The PDK used here is ASAP7 with modified .lib files: the timing, capacitance and power values were changed, while the .lef, .gds and wire RC files are unchanged. All results below are for the modified .lib, and differ from what the original PDK gives.

## src/rtl/pwm_cap_pkg.sv

```systemverilog
// Shared types and defaults for the PWM capture block.
// The state type is shared with other capture-style front ends.
package pwm_cap_pkg;

  localparam int W_DEF   = 11;
  localparam int TMO_DEF = 4096;
  localparam int CNT_MAX = (1 << W_DEF) - 1;

  typedef enum logic [1:0] {
    ARM  = 2'd0,
    HIGH = 2'd1,
    LOW  = 2'd2
  } cap_state_t;

endpackage

```

## src/rtl/pwm_capture_sync_edge.sv

```systemverilog
// Two-flop synchronizer plus an edge-detect flop for one asynchronous input.
// The data flops carry no reset, so a reset never manufactures a false edge on a held input.
module sync_edge (
  input  logic clk,
  input  logic async_in,
  output logic lvl,
  output logic rise,
  output logic fall
);

  logic [2:0] sync_d;
  logic [2:0] sync_q;

  always_comb begin
    sync_d = {sync_q[1:0], async_in};
  end

  always_ff @(posedge clk) begin
    sync_q <= sync_d;
  end

  assign lvl  = sync_q[1];
  assign rise = sync_q[1] & ~sync_q[2];
  assign fall = ~sync_q[1] & sync_q[2];

endmodule

```

## src/rtl/pwm_capture.sv

```systemverilog
// Measures high time and rise-to-rise period of an asynchronous PWM input,
// reporting one pair per complete period and flagging a stuck input.
module pwm_capture
  import pwm_cap_pkg::*;
#(
  parameter int W   = W_DEF,
  parameter int TMO = TMO_DEF
) (
  input  logic         clk,
  input  logic         rst,
  input  logic         pwm_in,
  output logic [W-1:0] high_cnt,
  output logic [W-1:0] period_cnt,
  output logic         meas_vld,
  output logic         ovf,
  output logic         stuck,
  output logic         stuck_lvl
);

  localparam int TW = $clog2(TMO + 1);
  localparam logic [W-1:0]  MAX_V = {W{1'b1}};
  localparam logic [W-1:0]  ONE_V = W'(1);
  localparam logic [TW-1:0] TMO_V = TW'(TMO);

  logic lvl, rise, fall, any_edge;

  cap_state_t    state_d, state_q;
  logic [W-1:0]  hcnt_d, hcnt_q;
  logic [W-1:0]  pcnt_d, pcnt_q;
  logic [TW-1:0] tcnt_d, tcnt_q;
  logic [W-1:0]  high_cnt_d, high_cnt_q;
  logic [W-1:0]  period_cnt_d, period_cnt_q;
  logic          vld_d, vld_q;
  logic          ovf_d, ovf_q;
  logic          stuck_d, stuck_q;
  logic          stuck_lvl_d, stuck_lvl_q;

  sync_edge u_sync (
    .clk      (clk),
    .async_in (pwm_in),
    .lvl      (lvl),
    .rise     (rise),
    .fall     (fall)
  );

  assign any_edge = rise | fall;

  always_comb begin
    state_d      = state_q;
    hcnt_d       = hcnt_q;
    pcnt_d       = pcnt_q;
    high_cnt_d   = high_cnt_q;
    period_cnt_d = period_cnt_q;
    vld_d        = 1'b0;
    ovf_d        = ovf_q;
    stuck_d      = stuck_q;
    stuck_lvl_d  = stuck_lvl_q;

    if (any_edge) begin
      tcnt_d = '0;
    end else if (tcnt_q == TMO_V) begin
      tcnt_d = tcnt_q;
    end else begin
      tcnt_d = tcnt_q + 1'b1;
    end

    // A rise seen in HIGH cannot come out of the edge detector, but is closed like a LOW rise.
    case (state_q)
      ARM: begin
        if (rise) begin
          state_d     = HIGH;
          hcnt_d      = ONE_V;
          pcnt_d      = ONE_V;
          stuck_d     = 1'b0;
          stuck_lvl_d = 1'b0;
        end
      end
      HIGH, LOW: begin
        if (rise) begin
          high_cnt_d   = hcnt_q;
          period_cnt_d = pcnt_q;
          ovf_d        = (pcnt_q == MAX_V);
          vld_d        = 1'b1;
          hcnt_d       = ONE_V;
          pcnt_d       = ONE_V;
          state_d      = HIGH;
        end else begin
          pcnt_d = (pcnt_q == MAX_V) ? pcnt_q : pcnt_q + 1'b1;
          if (state_q == HIGH) begin
            if (fall) begin
              state_d = LOW;
            end else begin
              hcnt_d = (hcnt_q == MAX_V) ? hcnt_q : hcnt_q + 1'b1;
            end
          end
        end
      end
      default: state_d = ARM;
    endcase

    // The timeout only fires on a cycle with no edge, so a coincident edge always wins.
    if (!any_edge && (tcnt_q != TMO_V) && (tcnt_d == TMO_V)) begin
      stuck_d     = 1'b1;
      stuck_lvl_d = lvl;
      state_d     = ARM;
    end
  end

  always_ff @(posedge clk) begin
    if (rst) begin
      state_q      <= ARM;
      hcnt_q       <= '0;
      pcnt_q       <= '0;
      tcnt_q       <= '0;
      high_cnt_q   <= '0;
      period_cnt_q <= '0;
      vld_q        <= 1'b0;
      ovf_q        <= 1'b0;
      stuck_q      <= 1'b0;
      stuck_lvl_q  <= 1'b0;
    end else begin
      state_q      <= state_d;
      hcnt_q       <= hcnt_d;
      pcnt_q       <= pcnt_d;
      tcnt_q       <= tcnt_d;
      high_cnt_q   <= high_cnt_d;
      period_cnt_q <= period_cnt_d;
      vld_q        <= vld_d;
      ovf_q        <= ovf_d;
      stuck_q      <= stuck_d;
      stuck_lvl_q  <= stuck_lvl_d;
    end
  end

  assign high_cnt   = high_cnt_q;
  assign period_cnt = period_cnt_q;
  assign meas_vld   = vld_q;
  assign ovf        = ovf_q;
  assign stuck      = stuck_q;
  assign stuck_lvl  = stuck_lvl_q;

endmodule

```

## config.mk

```make
export PLATFORM = asap7
export DESIGN_NAME = pwm_capture
export DESIGN_NICKNAME = d
export VERILOG_FILES = /design/src/rtl/pwm_cap_pkg.sv /design/src/rtl/pwm_capture_sync_edge.sv /design/src/rtl/pwm_capture.sv
export SDC_FILE = /design/constraint.sdc
export NUM_CORES = 1
export LEC_CHECK = 0
export BUFFER_PORTS_ARGS = -buffer_cell BUFx2_ASAP7_75t_R
export CAP_MARGIN = 20
export CORE_AREA = 1 1 8.9 15
export CORNER = WC
export DETAILED_ROUTE_END_ITERATION = 8
export DIE_AREA = 0 0 9.9 16
export PLACE_DENSITY_LB_ADDON = 0.25
export SLEW_MARGIN = 20
export SYNTH_ARGS = -nofsm -noshare
export SYNTH_HDL_FRONTEND = slang
export SYNTH_SLANG_ARGS = --single-unit
export WC_NLDM_LIB_FILES = /design/modified/asap7sc7p5t_AO_RVT_SS_nldm_211120.lib /design/modified/asap7sc7p5t_INVBUF_RVT_SS_nldm_220122.lib /design/modified/asap7sc7p5t_OA_RVT_SS_nldm_211120.lib /design/modified/asap7sc7p5t_SIMPLE_RVT_SS_nldm_211120.lib /design/modified/asap7sc7p5t_SEQ_RVT_SS_nldm_220123.lib
```

## constraint.sdc

```tcl
# times in ps, capacitances in fF
create_clock -name clk -period 750 [get_ports clk]
set_clock_uncertainty 5 [all_clocks]
set_input_delay 37.5 -clock clk [delete_from_list [all_inputs] [get_ports clk]]
set_output_delay 37.5 -clock clk [all_outputs]
set_load 5 [all_outputs]
```

## asap7_excerpts/config.mk

```make
# Excerpt of asap7/config.mk
# A value set with ?= is a default, which the design's own settings replace.
export DONT_USE_CELLS          = *x1p*_ASAP7* *xp*_ASAP7*
export DONT_USE_CELLS          += SDF* ICG*
export IO_PLACER_H             ?= M4
export IO_PLACER_V             ?= M5
export MIN_ROUTING_LAYER       ?= M2
export MIN_CLK_ROUTING_LAYER   ?= M4
export MAX_ROUTING_LAYER       ?= M7
```

## asap7_excerpts/tech.lef

```lef
# Excerpt of asap7/lef/asap7_tech_1x_201209.lef
LAYER M2
  TYPE ROUTING ;
  DIRECTION HORIZONTAL ;
  WIDTH 0.018 ;
  PITCH 0.045 0.036 ;
END M2
LAYER M3
  TYPE ROUTING ;
  DIRECTION VERTICAL ;
  PITCH 0.036 ;
  WIDTH 0.018 ;
END M3
LAYER M4
  TYPE ROUTING ;
  DIRECTION HORIZONTAL ;
  PITCH 0.048 ;
  WIDTH 0.024 ;
END M4
LAYER M5
  TYPE ROUTING ;
  DIRECTION VERTICAL ;
  PITCH 0.048 ;
  WIDTH 0.024 ;
END M5
LAYER M6
  TYPE ROUTING ;
  DIRECTION HORIZONTAL ;
  PITCH 0.064 ;
  WIDTH 0.032 ;
END M6
LAYER M7
  TYPE ROUTING ;
  DIRECTION VERTICAL ;
  PITCH 0.064 ;
  WIDTH 0.032 ;
  TYPE ROUTING ;
  DIRECTION VERTICAL ;
END M7
# Excerpt of asap7/lef/asap7sc7p5t_28_R_1x_220121a.lef
SITE asap7sc7p5t
  CLASS CORE ;
  SIZE 0.054 BY 0.270 ;
END asap7sc7p5t
```

## asap7_excerpts/setRC.tcl

```tcl
# Excerpt of asap7/setRC.tcl
# Resistance in kohm and capacitance in fF, per um of wire. Final timing uses extracted values instead.
set_layer_rc -layer M2 -resistance 4.62311E-02 -capacitance 1.84542E-01
set_layer_rc -layer M3 -resistance 3.63251E-02 -capacitance 1.53955E-01
set_layer_rc -layer M4 -resistance 2.03083E-02 -capacitance 1.89434E-01
set_layer_rc -layer M5 -resistance 1.93005E-02 -capacitance 1.71593E-01
set_layer_rc -layer M6 -resistance 1.18619E-02 -capacitance 1.76146E-01
set_layer_rc -layer M7 -resistance 1.25311E-02 -capacitance 1.47030E-01
set_wire_rc -signal -resistance 3.23151E-02 -capacitance 1.73323E-01
set_wire_rc -clock -resistance 5.13971E-02 -capacitance 1.44549E-01
```

## asap7_excerpts/modified/cells.lib

```liberty
/* modified .lib: these are not the original PDK's values */
/* Excerpt of the modified library that the flow read. It holds, for a selection of cell families,
   the type with the most total area after synthesis of run 1. It also covers part of the worst
   setup path after synthesis of run 1. Some of that path's arcs have their delay table, with only
   the index points near the path's slews and loads. Where several tables fit an arc's edges, the
   slowest sets its delay; tables that set no delay on this path are left out. Further tables are
   examples, with their first few index points only. All files have the units and conditions of the
   first. Everything else is left out. */
/* /design/modified/asap7sc7p5t_AO_RVT_SS_nldm_211120.lib (modified) */
library (asap7sc7p5t_AO_RVT_SS_nldm_211120) {
  delay_model : table_lookup;
  capacitive_load_unit (1,ff);
  leakage_power_unit : "1pW";
  time_unit : "1ps";
  voltage_unit : "1V";
  nom_voltage : 0.63;
  lu_table_template (delay_template_7x7_x1) {
    variable_1 : input_net_transition;
    variable_2 : total_output_net_capacitance;
  }
  cell (AO21x1_ASAP7_75t_R) {
    area : 0.08748;
    leakage_power () {
      value : 797.785;
    }
    pin (Y) {
      direction : output;
      function : "(A1 * A2) + (B)";
      max_capacitance : 46.08;
      timing () {
        related_pin : "A1";
        timing_sense : positive_unate;
        timing_type : combinational;
        cell_rise (delay_template_7x7_x1) {
          index_1 ("5, 10");
          index_2 ("0.72, 1.44");
          values ( \
            "37.0409, 44.923", \
            "38.9364, 46.8231" \
          );
        }
      }
    }
    pin (A1) {
      direction : input;
      capacitance : 0.488781;
      rise_capacitance : 0.488781;
      fall_capacitance : 0.481707;
    }
    pin (A2) {
      direction : input;
      capacitance : 0.501839;
      rise_capacitance : 0.501613;
      fall_capacitance : 0.501839;
    }
    pin (B) {
      direction : input;
      capacitance : 0.502684;
      rise_capacitance : 0.499074;
      fall_capacitance : 0.502684;
    }
  }
}
/* /design/modified/asap7sc7p5t_INVBUF_RVT_SS_nldm_220122.lib (modified) */
library (asap7sc7p5t_INVBUF_RVT_SS_nldm_211120) {
  lu_table_template (delay_template_7x7_x1) {
    variable_1 : input_net_transition;
    variable_2 : total_output_net_capacitance;
  }
  cell (BUFx2_ASAP7_75t_R) {
    area : 0.0729;
    leakage_power () {
      value : 1565.3;
    }
    pin (Y) {
      direction : output;
      function : "A";
      max_capacitance : 92.16;
    }
    pin (A) {
      direction : input;
      capacitance : 0.54702;
      rise_capacitance : 0.54702;
      fall_capacitance : 0.546885;
    }
  }
  cell (BUFx3_ASAP7_75t_R) {
    area : 0.08748;
    pin (Y) {
      direction : output;
      function : "A";
      max_capacitance : 92.16;
      timing () {
        related_pin : "A";
        timing_sense : positive_unate;
        timing_type : combinational;
        cell_fall (delay_template_7x7_x1) {
          index_1 ("20, 40, 80");
          index_2 ("1.44, 2.88, 5.76");
          values ( \
            "60.1728, 66.9526, 78.2608", \
            "74.0784, 80.8066, 92.1574", \
            "95.2678, 102.641, 114.489" \
          );
        }
      }
    }
    pin (A) {
      direction : input;
      capacitance : 0.634724;
      rise_capacitance : 0.634668;
      fall_capacitance : 0.634724;
    }
  }
  cell (BUFx6f_ASAP7_75t_R) {
    area : 0.1458;
    pin (Y) {
      direction : output;
      function : "A";
      max_capacitance : 184.32;
      timing () {
        related_pin : "A";
        timing_sense : positive_unate;
        timing_type : combinational;
        cell_fall (delay_template_7x7_x1) {
          index_1 ("40, 80, 160");
          index_2 ("2.88, 5.76, 11.52");
          values ( \
            "71.3776, 78.1924, 89.4244", \
            "91.6414, 98.9686, 110.871", \
            "118.373, 126.468, 139.198" \
          );
        }
      }
    }
    pin (A) {
      direction : input;
      capacitance : 1.20878;
      rise_capacitance : 1.20878;
      fall_capacitance : 1.20746;
    }
  }
  cell (INVx1_ASAP7_75t_R) {
    area : 0.04374;
    leakage_power () {
      value : 388.937;
    }
    pin (Y) {
      direction : output;
      function : "!A";
      max_capacitance : 46.08;
      timing () {
        related_pin : "A";
        timing_sense : negative_unate;
        timing_type : combinational;
        cell_rise (delay_template_7x7_x1) {
          index_1 ("5, 10");
          index_2 ("0.72, 1.44");
          values ( \
            "19.9714, 29.3928", \
            "23.5281, 33.0145" \
          );
        }
      }
    }
    pin (A) {
      direction : input;
      capacitance : 0.451437;
      rise_capacitance : 0.451437;
      fall_capacitance : 0.450927;
    }
  }
}
/* /design/modified/asap7sc7p5t_OA_RVT_SS_nldm_211120.lib (modified) */
library (asap7sc7p5t_OA_RVT_SS_nldm_211120) {
  lu_table_template (delay_template_7x7_x1) {
    variable_1 : input_net_transition;
    variable_2 : total_output_net_capacitance;
  }
  power_lut_template (power_template_7x7_x1) {
    variable_1 : input_transition_time;
    variable_2 : total_output_net_capacitance;
  }
  cell (OA211x2_ASAP7_75t_R) {
    area : 0.11664;
    leakage_power () {
      value : 1481.52;
    }
    pin (Y) {
      direction : output;
      function : "(A1 * B * C) + (A2 * B * C)";
      max_capacitance : 92.16;
      timing () {
        related_pin : "C";
        timing_sense : positive_unate;
        timing_type : combinational;
        when : "(A1 * A2 * B)";
        cell_fall (delay_template_7x7_x1) {
          index_1 ("40, 80, 160");
          index_2 ("1.44, 2.88");
          values ( \
            "121.821, 133.084", \
            "148.924, 160.044", \
            "196.502, 208.501" \
          );
        }
      }
      internal_power () {
        related_pin : "C";
        when : "(!A1 * A2 * B)";
        rise_power (power_template_7x7_x1) {
          index_1 ("5, 10");
          index_2 ("1.44, 2.88");
          values ( \
            "0.108153, 0.110987", \
            "0.107644, 0.110487" \
          );
        }
      }
    }
    pin (A1) {
      direction : input;
      capacitance : 0.352964;
      rise_capacitance : 0.351042;
      fall_capacitance : 0.352964;
    }
    pin (A2) {
      direction : input;
      capacitance : 0.375494;
      rise_capacitance : 0.375494;
      fall_capacitance : 0.375143;
    }
    pin (B) {
      direction : input;
      capacitance : 0.284655;
      rise_capacitance : 0.284655;
      fall_capacitance : 0.280749;
    }
    pin (C) {
      direction : input;
      capacitance : 0.292622;
      rise_capacitance : 0.292622;
      fall_capacitance : 0.28725;
    }
  }
}
/* /design/modified/asap7sc7p5t_SIMPLE_RVT_SS_nldm_211120.lib (modified) */
library (asap7sc7p5t_SIMPLE_RVT_SS_nldm_211120) {
  lu_table_template (delay_template_7x7_x1) {
    variable_1 : input_net_transition;
    variable_2 : total_output_net_capacitance;
  }
  power_lut_template (power_template_7x7_x1) {
    variable_1 : input_transition_time;
    variable_2 : total_output_net_capacitance;
  }
  cell (AND3x1_ASAP7_75t_R) {
    area : 0.08748;
    leakage_power () {
      value : 738.822;
    }
    pin (Y) {
      direction : output;
      function : "(A * B * C)";
      max_capacitance : 46.08;
      timing () {
        related_pin : "A";
        timing_sense : positive_unate;
        timing_type : combinational;
        cell_rise (delay_template_7x7_x1) {
          index_1 ("5, 10");
          index_2 ("0.72, 1.44, 2.88");
          values ( \
            "56.3116, 66.5555, 84.3272", \
            "58.4372, 68.6207, 86.4432" \
          );
        }
      }
    }
    pin (A) {
      direction : input;
      capacitance : 0.554155;
      rise_capacitance : 0.552516;
      fall_capacitance : 0.554155;
    }
    pin (B) {
      direction : input;
      capacitance : 0.516244;
      rise_capacitance : 0.516244;
      fall_capacitance : 0.507004;
    }
    pin (C) {
      direction : input;
      capacitance : 0.515446;
      rise_capacitance : 0.515446;
      fall_capacitance : 0.50442;
    }
  }
  cell (NAND2x1_ASAP7_75t_R) {
    area : 0.08748;
    leakage_power () {
      value : 601.741;
    }
    pin (Y) {
      direction : output;
      function : "(!A) + (!B)";
      max_capacitance : 46.08;
      timing () {
        related_pin : "A";
        timing_sense : negative_unate;
        timing_type : combinational;
        cell_rise (delay_template_7x7_x1) {
          index_1 ("5, 10");
          index_2 ("0.72, 1.44, 2.88");
          values ( \
            "19.1722, 25.2514, 37.1537", \
            "21.2781, 27.4095, 39.3612" \
          );
        }
      }
      internal_power () {
        related_pin : "B";
        rise_power (power_template_7x7_x1) {
          index_1 ("5, 10");
          index_2 ("0.72, 1.44, 2.88");
          values ( \
            "0.147092, 0.151693, 0.15504", \
            "0.141051, 0.146812, 0.150802" \
          );
        }
      }
    }
    pin (A) {
      direction : input;
      capacitance : 1.03589;
      rise_capacitance : 1.03589;
      fall_capacitance : 0.99951;
    }
    pin (B) {
      direction : input;
      capacitance : 1.03538;
      rise_capacitance : 1.03527;
      fall_capacitance : 1.03538;
    }
  }
  cell (NOR2x1_ASAP7_75t_R) {
    area : 0.08748;
    leakage_power () {
      value : 879.144;
    }
    pin (Y) {
      direction : output;
      function : "(!A * !B)";
      max_capacitance : 46.08;
      timing () {
        related_pin : "A";
        timing_sense : negative_unate;
        timing_type : combinational;
        cell_rise (delay_template_7x7_x1) {
          index_1 ("5, 10");
          index_2 ("0.72, 1.44, 2.88");
          values ( \
            "22.3115, 29.7517, 44.4696", \
            "24.9229, 32.4182, 47.1966" \
          );
        }
      }
    }
    pin (A) {
      direction : input;
      capacitance : 0.902597;
      rise_capacitance : 0.876568;
      fall_capacitance : 0.902597;
    }
    pin (B) {
      direction : input;
      capacitance : 0.917428;
      rise_capacitance : 0.917428;
      fall_capacitance : 0.915774;
    }
  }
  cell (OR3x1_ASAP7_75t_R) {
    area : 0.08748;
    leakage_power () {
      value : 757.096;
    }
    pin (Y) {
      direction : output;
      function : "(A) + (B) + (C)";
      max_capacitance : 46.08;
      timing () {
        related_pin : "C";
        timing_sense : positive_unate;
        timing_type : combinational;
        cell_fall (delay_template_7x7_x1) {
          index_1 ("40, 80");
          index_2 ("0.72, 1.44, 2.88, 5.76");
          values ( \
            "76.9407, 85.4329, 99.2892, 123.188", \
            "86.0269, 94.8512, 109.045, 133.174" \
          );
        }
      }
    }
    pin (A) {
      direction : input;
      capacitance : 0.516228;
      rise_capacitance : 0.516228;
      fall_capacitance : 0.515533;
    }
    pin (B) {
      direction : input;
      capacitance : 0.480249;
      rise_capacitance : 0.47405;
      fall_capacitance : 0.480249;
    }
    pin (C) {
      direction : input;
      capacitance : 0.480739;
      rise_capacitance : 0.472341;
      fall_capacitance : 0.480739;
    }
  }
  cell (XOR2x2_ASAP7_75t_R) {
    area : 0.16038;
    leakage_power () {
      value : 1349.53;
    }
    pin (Y) {
      direction : output;
      function : "(A * !B) + (!A * B)";
      max_capacitance : 92.16;
      timing () {
        related_pin : "A";
        timing_sense : positive_unate;
        timing_type : combinational;
        when : "!B";
        cell_rise (delay_template_7x7_x1) {
          index_1 ("5, 10, 20");
          index_2 ("1.44, 2.88, 5.76");
          values ( \
            "62.5254, 74.0823, 93.9947", \
            "65.2824, 76.8146, 96.7129", \
            "70.0318, 81.5635, 101.43" \
          );
        }
      }
    }
    pin (A) {
      direction : input;
      capacitance : 0.787947;
      rise_capacitance : 0.728662;
      fall_capacitance : 0.787947;
    }
    pin (B) {
      direction : input;
      capacitance : 0.838075;
      rise_capacitance : 0.838075;
      fall_capacitance : 0.830631;
    }
  }
}
/* /design/modified/asap7sc7p5t_SEQ_RVT_SS_nldm_220123.lib (modified) */
library (asap7sc7p5t_SEQ_RVT_SS_nldm_220123) {
  lu_table_template (delay_template_7x7) {
    variable_1 : input_net_transition;
    variable_2 : total_output_net_capacitance;
  }
  power_lut_template (passive_power_template_7x1) {
    variable_1 : input_transition_time;
  }
  cell (DFFHQNx1_ASAP7_75t_R) {
    area : 0.2916;
    leakage_power () {
      value : 1983.39;
    }
    pin (QN) {
      direction : output;
      function : "IQN";
      max_capacitance : 46.08;
      timing () {
        related_pin : "CLK";
        timing_sense : non_unate;
        timing_type : rising_edge;
        cell_fall (delay_template_7x7) {
          index_1 ("5, 10, 20");
          index_2 ("2.88, 5.76");
          values ( \
            "121.945, 147.648", \
            "124.404, 150.115", \
            "129.277, 154.998" \
          );
        }
      }
    }
    pin (CLK) {
      direction : input;
      capacitance : 0.343911;
      rise_capacitance : 0.343857;
      fall_capacitance : 0.343911;
      internal_power () {
        when : "(!D * !QN)";
        fall_power (passive_power_template_7x1) {
          index_1 ("5, 10");
          values ( \
            "0.514484, 0.512087" \
          );
        }
      }
    }
    pin (D) {
      direction : input;
      capacitance : 0.404039;
      rise_capacitance : 0.404039;
      fall_capacitance : 0.399366;
    }
    ff (IQN,IQNN) {
      clocked_on : "CLK";
      next_state : "!D";
    }
  }
}
```

The following results are with the modified .lib, not the original.
Yosys cells after proc, flatten, opt, wreduce, memory -nomap -nowiden
Index checks and enable logic that the tools add are counted.
{ "totals": {"ff_bits": 66, "latchBits": 0, "ram_bits": 0, "rom_bits": 0, "input_bits": 3, "out_inout_bits": 26, "wordCells": 69, "n_memories": 0} }
{ "classes": {"addsub": 3, "multipliers": 0, "div_mod_pow": 0, "n_lt_le_gt_ge": 0, "n_eq_ne": 13, "n_shift": 0, "mux": 21, "bitwise_logic": 6, "reduce_logical": 15} }
{ "op_table": {"columns": ["operator", "count"], "rows": [
  ["two-way mux 11 bit", 7],
  ["one-hot mux 11 bit (2 select lines)", 2],
  ["== test 13 bit, second input constant", 2],
  ["two-way mux 13 bit", 2],
  ["adder 11 x 1 -> 11 bit, second input constant", 2],
  ["== test 11 bit, second input constant", 2],
  ["inequality test 3 bit, second input constant", 5],
  ["adder 13 x 1 -> 13 bit, second input constant", 1],
  ["inequality test 13 bit, second input constant", 1],
  ["two-way mux 2 bit", 4],
  ["AND reduction 3 bit", 2],
  ["nonzero test 2 bit", 3],
  ["OR reduction 2 bit", 3],
  ["two-way mux 1 bit", 5],
  ["AND reduction 5 bit", 1],
  ["one-hot mux 2 bit (2 select lines)", 1],
  ["AND reduction 2 bit", 2],
  ["inverter 1 bit", 3],
  ["bitwise AND 1 bit", 2],
  ["== test 2 x 1 -> 1 bit, second input constant", 1],
  ["== test 2 bit, second input constant", 1],
  ["logical AND 1 bit", 2],
  ["logical NOT 2 bit", 1],
  ["inequality test 2 bit, second input constant", 1],
  ["2 further kinds", 2]
]} }

Longest topological paths before layout
Gate-level depths: netlist of run 1.
{ "logic_depth": {"word_depth": 8, "depth_mapped": 8, "mapped_depth_nobuf": 5} }

Modules after synthesis
From an unflattened synthesis of run 1, not the netlist that was laid out.
{ "unflattened": {"hier_cells": 388, "hier_area_um2": 47.560} }
{ "by_module_without_submodules": {"columns": ["module", "n_inst", "cells_per_inst", "area_each_um2", "seq_area_each_um2"], "rows": [
  ["pwm_capture", 1, 381, 46.321, 18.371],
  ["sync_edge", 1, 7, 1.239, 0.875]
]} }

Least setup slack after synthesis of run 1
No wires, ideal clock.
{ "synth_timing": {"kind": "flip-flop to flip-flop", "start": "register tcnt_q[1]", "end": "register state_q[1]", "setup_ps": 14.1, "t_arrival_ps": 743.4, "t_required_ps": 730.9, "setup_slack_ps": -12.5, "stages_incl_launch_ff": 7, "path_buffers": 2, "synth_period_minus_slack_ps": 762.5, "cell_sequence": "DFFHQNx1 OR5x1 BUFx3 OR5x1 OR3x1 OA211x2 BUFx6f"} }
{ "synth_via": {"elab_chain_len": 6, "elab_cells_between_ends": 9, "cone_classes": "add/sub: 1; eq/ne: 3; mux: 2; reduce/logical: 3"} }
{ "synth_lines": {"columns": ["element", "line_no", "text"], "rows": [
  ["start, declared", "pwm_capture.sv:30", "logic [TW-1:0] tcnt_d, tcnt_q;"],
  ["start signal, assigned", "pwm_capture.sv:125", "tcnt_q <= tcnt_d;"],
  ["adder 13 x 1 -> 13 bit / == test 13 bit (equally long branches)", "pwm_capture.sv:64, pwm_capture.sv:61", null],
  ["two-way mux 13 bit", "pwm_capture.sv:61", "end else if (tcnt_q == TMO_V) begin"],
  ["two-way mux 13 bit", "pwm_capture.sv:59", "if (any_edge) begin"],
  ["== test 13 bit", "pwm_capture.sv:102", "if (!any_edge && (tcnt_q != TMO_V) && (tcnt_d == TMO_V)) begin"],
  ["logical AND 1 bit *", "pwm_capture.sv:102", null],
  ["OR reduction 2 bit (no line) *", null, null],
  ["end signal, assigned", "pwm_capture.sv:122", "state_q <= state_d;"],
  ["end, declared", "pwm_capture.sv:27", "cap_state_t state_d, state_q;"]
]} }
Every way passes the cells marked *; elsewhere a longest branch is shown, timed or not.
A chain may end at the register's enable or synchronous reset.

Worst setup path after layout of run 1
{ "layout_timing": {"start": "register state_q[1]", "end": "register pcnt_q[5]"} }
{ "layout_via": {"elab_chain_len": 4, "elab_cells_between_ends": 9, "cone_classes": "eq/ne: 4; mux: 1; reduce/logical: 4"} }
{ "layout_lines": {"columns": ["element", "line_no", "text"], "rows": [
  ["== test 2 x 1 -> 1 bit / == test 2 bit (equally long branches)", "pwm_capture.sv:68", "case (state_q)"],
  ["OR reduction 2 bit", "pwm_capture.sv:68", null],
  ["inequality test 3 bit (no line) / nonzero test 2 bit (equally long branches)", null, null],
  ["AND reduction 3 bit (no line)", null, null],
  ["end signal, assigned", "pwm_capture.sv:124", "pcnt_q <= pcnt_d;"],
  ["end, declared", "pwm_capture.sv:29", "logic [W-1:0] pcnt_d, pcnt_q;"]
]} }
Several ways; a longest one is shown, not always the timed one.

Use of the excerpt's cells after synthesis of run 1
{ "synth_cell_usage": {"columns": ["lib_cell", "count", "total_area_um2"], "rows": [
  ["DFFHQNx1", 66, 19.246],
  ["NAND2x1", 34, 2.974],
  ["OA211x2", 25, 2.916],
  ["BUFx2", 37, 2.697],
  ["INVx1", 61, 2.668],
  ["AND3x1", 21, 1.837],
  ["AO21x1", 20, 1.750],
  ["OR3x1", 19, 1.662],
  ["BUFx3", 11, 0.962],
  ["BUFx6f", 5, 0.729],
  ["NOR2x1", 8, 0.700],
  ["XOR2x2", 4, 0.642],
  ["types not in the excerpt (20)", 85, 10.060],
  ["total", 396, 48.843]
]} }

Slew, load and delay along the worst setup path after synthesis of run 1
No wires, ideal clock.
{ "synth_launch": {"kind": "flip-flop to flip-flop", "launch_clock_arrival_ps": 0.0} }
{ "synth_arcs": {"columns": ["lib_cell", "arc", "edges", "input_slew_ps", "fanout", "load_cap_fF", "arc_delay_ps"], "rows": [
  ["DFFHQNx1", "CLK -> QN", "rise -> fall", 0.0, 5, 2.89, 119.5],
  ["OR5x1", "B -> Y", "fall -> fall", 74.3, 1, 0.63, 116.6],
  ["BUFx3", "A -> Y", "fall -> fall", 39.9, 7, 3.86, 84.6],
  ["OR5x1", "D -> Y", "fall -> fall", 41.7, 3, 1.75, 131.9],
  ["OR3x1", "C -> Y", "fall -> fall", 58.4, 5, 2.13, 96.5],
  ["OA211x2", "C -> Y", "fall -> fall", 51.3, 1, 1.21, 127.7],
  ["BUFx6f", "A -> Y", "fall -> fall", 42.2, 1, 0.40, 66.6]
]} }
{ "synth_path_end": {"t_arrival_ps": 743.4, "t_required_ps": 730.9, "setup_slack_ps": -12.5} }

The following results are with the modified .lib, not the original.
==> summary.txt, run 1 <==
Worst setup path
  – Worst r2r path cells: 5
  – Worst EP arrival: 884 ps
  – Largest fanout on the critical path: 7
  – R2r setup slk: approximately 26 ps
  – Worst setup EP type: flop
  – Worst setup path startpoint: state_q[1]
  – WP data required: 911 ps
  – Crit path launch type: flop
  – Reg2reg end: pcnt_q[5]
  – Setup CP Type: reg2reg
  – Critical Path Sink: pcnt_q[5]
  – RR Startpoint: state_q[1]

Clock tree
  – Cts bufs inserted: 9
  – H-tree depth: 3
  – Num Clock Sinks: between 60 and 70
  – Worst-path clk slew: between 50 and 60 ps
  – CTS tree: done
  – Root buffer cell: BUFx4
  – Setup Buffers After CTS: 0
  – Longest Clk Path Bufs: 2
  – Clock latency on the worst-skew pair: 201 ps

Drt
  – Vias/cell: ~6.4
  – Antenna-violating nets left: 0
  – DRT Wirelength: approximately 840 um
  – DRT Pass-1 Iters: 4
  – DR WL/cell: ~1.6 um
  – DRC: 0
  – Starting DRT DRC Count: 75
  – DR vias: 3,255

Die
  – Std cell rows: 51
  – Core Region: 108 sq um
  – Initial core utilization: 45.3%
  – Num ports: 29
  – DIE WIDTH: between 9 and 10 um
  – Die ar.: 158 sq um
  – DIE HEIGHT: 16 um

Yosys
  – Register area share after synthesis: 39.4%
  – Fraction of registers with async set/reset: 0%
  – Primary FF master, synth: DFFHQNx1
  – Number of synthesis warnings: 1
  – Mapped Avg Cell Area: 0.123 sq um
  – Mapped Area: 48.8 sq um
  – Syn nets: 399
  – Cells after Synth: 396
  – Synth cell types: 32
  – Synth Register Bits: 66

GRT
  – Gr ovfl total: 0
  – First-pass GRT wire length: around 1400 um
  – Vias in the first global route: 3,146
  – Gr usage total: 6.68%
  – Pin count of the biggest net entering global routing: 29

Cells and area
  – Area grow syn2layout: 7.82%
  – NumNets Final: 409
  – Most common cell after layout, fill and taps aside: DFFHQNx1
  – Filler cell count: 567
  – Final instance area: 52.7 sq um
  – ANT cells: 0
  – Non-filler cells, final: 510
  – Share of layout cells above drive strength 1: 32.1%
  – Most frequent cells in the layout: DFFHQNx1, INVx1, BUFx2

Worst hold path
  – Worst Hold Class: in2reg

STA
  – Final worst slack: 26.2 ps
  – Endpoints failing setup: 0
  – Slew Limit Fails: 0
  – RSZ-0062 raised after global routing: false
  – Post-route minimum period: 724 ps
  – F_max: 1380 MHz
  – TNS Setup: 0 ps
  – Hold_ws: a little over 20 ps
  – Post-route clock period utilization: 96.5%
  – Worst slew margin: 32.8%
  – Measured slew at the worst slew-check pin: 215 ps
  – Hold Fails Final Rpt: 0

Placed design
  – Dpl cells: ~500
  – Port Buffers: 28
  – Placer congestion estimate: 0.540
  – Detail Placement HPWL: approximately 630 um
  – Placed instance area: 51.1 sq um
  – Pre-CTS setup slack: about 29 ps

Job
  – Max_cap viols: 0

Power
  – Pwr Density: 3080 nW/um^2
  – Pleak: between 400 and 500 nW
  – Maximum VDD drop: approximately 0.00066 V

Outcome
  – Status: finished clean
critical path, cell delays in order, from the launching register on:
cell,delay (ps)
DFFHQNx1,163
XNOR2x2,150
AO21x1,99
AO21x1,107
OR5x1,132
AOI21x1,31
sequential cells by signal, summed over array words and instances, names as in the netlist, 2 cells and up:
signal and count:
tcnt_q 13, state_q 2, high_cnt 11, u_sync.sync_q 3
period_cnt 11, pcnt_q 11, hcnt_q 11
cells in the mapped netlist (9+ instances only):
master / count / area, sq um
OR4x1: 9 / 0.919
AO21x1: 20 / 1.75
BUFx2: 37 / 2.70
NAND2x1: 34 / 2.97
DFFHQNx1: 66 / 19.2
BUFx3: 11 / 0.962
OA211x2: 25 / 2.92
AND3x1: 21 / 1.84
OA21x2: 12 / 1.22
INVx1: 61 / 2.67
OR3x1: 19 / 1.66
AOI21x1: 9 / 1.05
area by class of cell:
type	count	area, sq um	share of cell area [%]
Multi-Input combinational cell	215	22.6	42.8
Sequential cell	66	19.2	36.5
Timing Repair Buffer	52	3.97	7.53
Tap cell	102	2.97	5.65
Inverter	62	2.74	5.20
Clock buffer	11	1.09	2.08
Clock inverter	2	0.0875	0.166
what timing repair did:
| action | CTS | global route |
|---|---|---|
| endpoints found under the hold margin | 6 | 0 |
| endpoints found under the setup margin | 0 | 5 |
| gates resized for setup | 0 | 2 |
| hold buffers | 5 | 0 |
how the worst min path moves through the flow:
stage,from,to,slack (ps),cells past startpoint
2_1_floorplan,pwm_in,u_sync.sync_q[0],11,0
3_3_place_gp,pwm_in,u_sync.sync_q[0],61,1
3_5_place_dp,pwm_in,u_sync.sync_q[0],61,1
4_1_cts,pwm_in,u_sync.sync_q[0],12,4
5_1_grt,pwm_in,u_sync.sync_q[0],3,4
6_report,pwm_in,u_sync.sync_q[0],20,4
metal layers:
layer	global-route usage (%)	wire [um]	vias to the layer above
M1	-	-	1322
M2	11.5	275	1785
M3	15.8	489	116
M4	1.61	37	32
M5	3.12	32	0
M6	0	0	0
M7	0	0	-
per-stage QoR:
step                utilization, %  power (mW)
floorplan                        -       0.118
global placement              47.4       0.119
detailed placement            47.4       0.119
CTS                           48.8       0.163
global route                  48.8       0.167
finish                        48.8       0.162
cell families (layout without fill, tap and decap cells):
family,Yosys count,in the layout,share of synthesized area (%)
xor+xnor,6,6,1.97
compound gates,86,86,20.5
simple gates,123,123,23.5
buf+inv,115,127,14.6
flops,66,66,39.4
power by group:
part / internal [mW] / switching (mW)
Sequential: 0.0958 / 0.00148
Clock: 0.0242 / 0.0222
Combinational: 0.00774 / 0.0104
Power figures use the tool's default switching activity.
==> inputs of run 2 (changes only) <==
ABC_AREA = 1   (was default)
CORE_AREA = 1 1 9.3 15.5   (was 1 1 8.9 15)
DIE_AREA = 0 0 10.3 16.5   (was 0 0 9.9 16)
HOLD_SLACK_MARGIN = 10.0   (was default)
TNS_END_PERCENT = 10   (was default)
The following results are with the modified .lib, not the original.
==> run 2 against run 1 <==
The flow now finishes with violations (setup timing). Sequential cell count stayed put. Non-clock buffer count is 32 higher. Wire length is 5.9% higher. Global-route usage is 0.20 points higher. Largest power group unchanged.
==> summary.txt, run 2 <==
Outcome
  – Status: finished, violations left
  – Violated checks: setup timing

Worst setup path
  – Worst EP arrival: 905 ps
  – Crit path buf inv count: 3
  – Setup CP Type: reg2reg
  – Slowest Stage Delay on Critical Path: 148 ps
  – Slowest CP cell: DFFHQNx1
  – Worst setup EP type: flop
  – CP top delay family: simple AND/OR/NAND/NOR gates
  – CP Cell Sequence: INVx5 -> NAND2x2 -> NAND2x2 -> OA21x2 -> NOR2x2 -> INVx4 -> AOI21x1 -> BUFx6f -> NAND2x1 -> AOI21x1
  – Crit path launch type: flop
  – Largest fanout on the critical path: 10
  – WP data required: approximately 900 ps

GRT
  – Gr ovfl total: 0
  – Pin count of the biggest net entering global routing: 28
  – Vias in the first global route: 3,464
  – First-pass GRT wire length: about 1500 um
  – Gr usage total: 6.88%

Die
  – DIE WIDTH: 10.3 um
  – Initial core utilization: between 40% and 50%
  – Std cell rows: 53
  – DIE HEIGHT: around 17 um
  – Die ar.: 170 sq um
  – Num ports: 29
  – Core Region: 118 sq um

STA
  – Endpoints failing setup: 2
  – Final worst slack: -0.903 ps
  – Hold Fails Final Rpt: 0
  – Slew Limit Fails: 0
  – RSZ-0062 raised after global routing: true
  – Post-route minimum period: 751 ps
  – F_max: 1330 MHz
  – Worst slew margin: roughly two fifths
  – Measured slew at the worst slew-check pin: 190 ps
  – Post-route clock period utilization: 100%
  – TNS Setup: -0.929 ps

Drt
  – DRT Wirelength: 885 um
  – DR vias: 3,391
  – Vias/cell: 5.56
  – DRC: 0
  – Antenna-violating nets left: 0
  – DR WL/cell: 1.45 um
  – DRT Pass-1 Iters: 3
  – Starting DRT DRC Count: 17

Cells and area
  – Filler cell count: 650
  – Share of layout cells above drive strength 1: 35.5%
  – NumNets Final: between 500 and 600
  – Biggest register: tcnt_q
  – ANT cells: 0
  – FF/Latch Area: 19.2 sq um
  – Most frequent cells in the layout: BUFx2, INVx1, NAND2x1
  – Most common cell after layout, fill and taps aside: BUFx2
  – Multi-input gate area: 27.5 sq um
  – Area grow syn2layout: 16.2%
  – Max reg flops: 13

Yosys
  – Mapped Area: roughly 53 sq um
  – Most common cell in the netlist: NAND2x1
  – Synth Register Bits: 66
  – Post-synth top cells: NAND2x1, INVx1, DFFHQNx1
  – Cell accounting for the most synthesized area: DFFHQNx1
  – Cells after Synth: approximately 440
  – Share of the synthesized area in the top cell type: 36.3%
  – Largest cells by area after synthesis: DFFHQNx1, NAND2x1, OA21x2
  – Primary FF master, synth: DFFHQNx1
  – Number of synthesis warnings: 1
  – Fraction of registers with async set/reset: 0%
  – Register area share after synthesis: 36.3%
  – Mapped Avg Cell Area: 0.121 sq um
  – Synth cell types: 31
  – Syn nets: 442

Placed design
  – Port Buffers: 28
  – Detail Placement HPWL: 679 um
  – Placer congestion estimate: 0.526

Power
  – Pleak: 505 nW
  – Pwr Density: 2800 nW/um^2
  – Maximum VDD drop: around 0.00075 V
  – Tot Pwr: 0.172 mW

Clock tree
  – Root buffer cell: BUFx4
  – Cts bufs inserted: 9
  – Worst-path clk slew: 60 ps
  – Num Clock Sinks: 66
  – Clock latency on the worst-skew pair: 203 ps
  – CTS tree: done
  – Longest Clk Path Bufs: 2
  – H-tree depth: 3

Job
  – Max_cap viols: 0

Worst hold path
  – Worst Hold Class: in2reg
==> run 2: changes by cell type after synthesis, moves of 9 or more <==
| cell | before | now |
|---|---|---|
| INVx1 | 61 | 70 |
| AND3x1 | 21 | 11 |
| NAND2x1 | 34 | 72 |
| OA211x2 | 25 | 2 |
| OR3x1 | 19 | 5 |
| AO21x1 | 20 | 10 |
| NOR2x1 | 8 | 33 |
| BUFx3 | 11 | 1 |
| AOI21x1 | 9 | 34 |
| OR4x1 | 9 | 0 |
| OA21x2 | 12 | 44 |
==> run 2: final timing paths <==
path / startpoint / endpoint / slack (ps) / cells after the start
max: u_sync.sync_q[1] / hcnt_q[6] / -0.9 / 10
min: rst / tcnt_q[9] / 54 / 4
max reg2reg: u_sync.sync_q[1] / hcnt_q[6] / -0.9 / 10
min reg2reg: u_sync.sync_q[0] / u_sync.sync_q[1] / 94 / 1
==> run 2: where the power goes <==
group / switching (mW) / internal [mW]
Combinational: 0.0138 / 0.00954
Clock: 0.0239 / 0.0272
Sequential: 0.00118 / 0.0961
Total: 0.0388 / 0.133
==> run 2: what timing repair did <==
item,CTS,global route
pin swaps,1,7
endpoints found under the hold margin,8,1
hold buffers,6,1
gates resized for setup,3,4
setup buffers,0,3
setup endpoints to repair,32,42
==> run 2: logic make-up after synthesis <==
logic type | count (synthesis) | synth area share [%]
AO/OA/AOI/OAI | 99 | 20.4
XOR/XNOR | 4 | 1.21
buffers and inverters | 112 | 11.9
flip-flops | 66 | 36.3
AND/OR/NAND/NOR | 158 | 30.2
==> run 2: per-layer routing <==
layer | GRT usage [%] | wire (um)
M5 | 2.68 | 30
M2 | 12.2 | 311
M6 | 0 | 0
M3 | 16.3 | 508
M7 | 0 | 0
M4 | 1.89 | 34
==> run 2: per-stage QoR <==
step | instance area [sq um] | hold slack [ps] | std cells | util (%) | setup slack [ps]
detailed placement | 59.3 | 61.9 | 584 | 50.1 | -11.8
CTS | 61.2 | 12.1 | 606 | 51.8 | -10.6
global placement | 59.3 | 61.8 | 584 | 50.1 | -1.79
finish | 61.6 | 53.5 | 610 | 52.1 | -0.903
global route | 61.6 | 46.3 | 610 | 52.1 | -35.5
floorplan | 53.0 | 10.9 | 439 | - | -8.92
==> run 2: final cells by class <==
type	instances	area share, %
clock inverter	4	0.332
tap	106	5.02
inverter	77	6.01
clock buffer	12	1.97
timing repair buffer	84	10.7
multi-input combinational	261	44.7
sequential	66	31.3
==> run 2: tightest hold or removal path, stage by stage <==
cell	delay, ps
BUFx2	38
BUFx4	81
BUFx2	96
NOR2x1	45
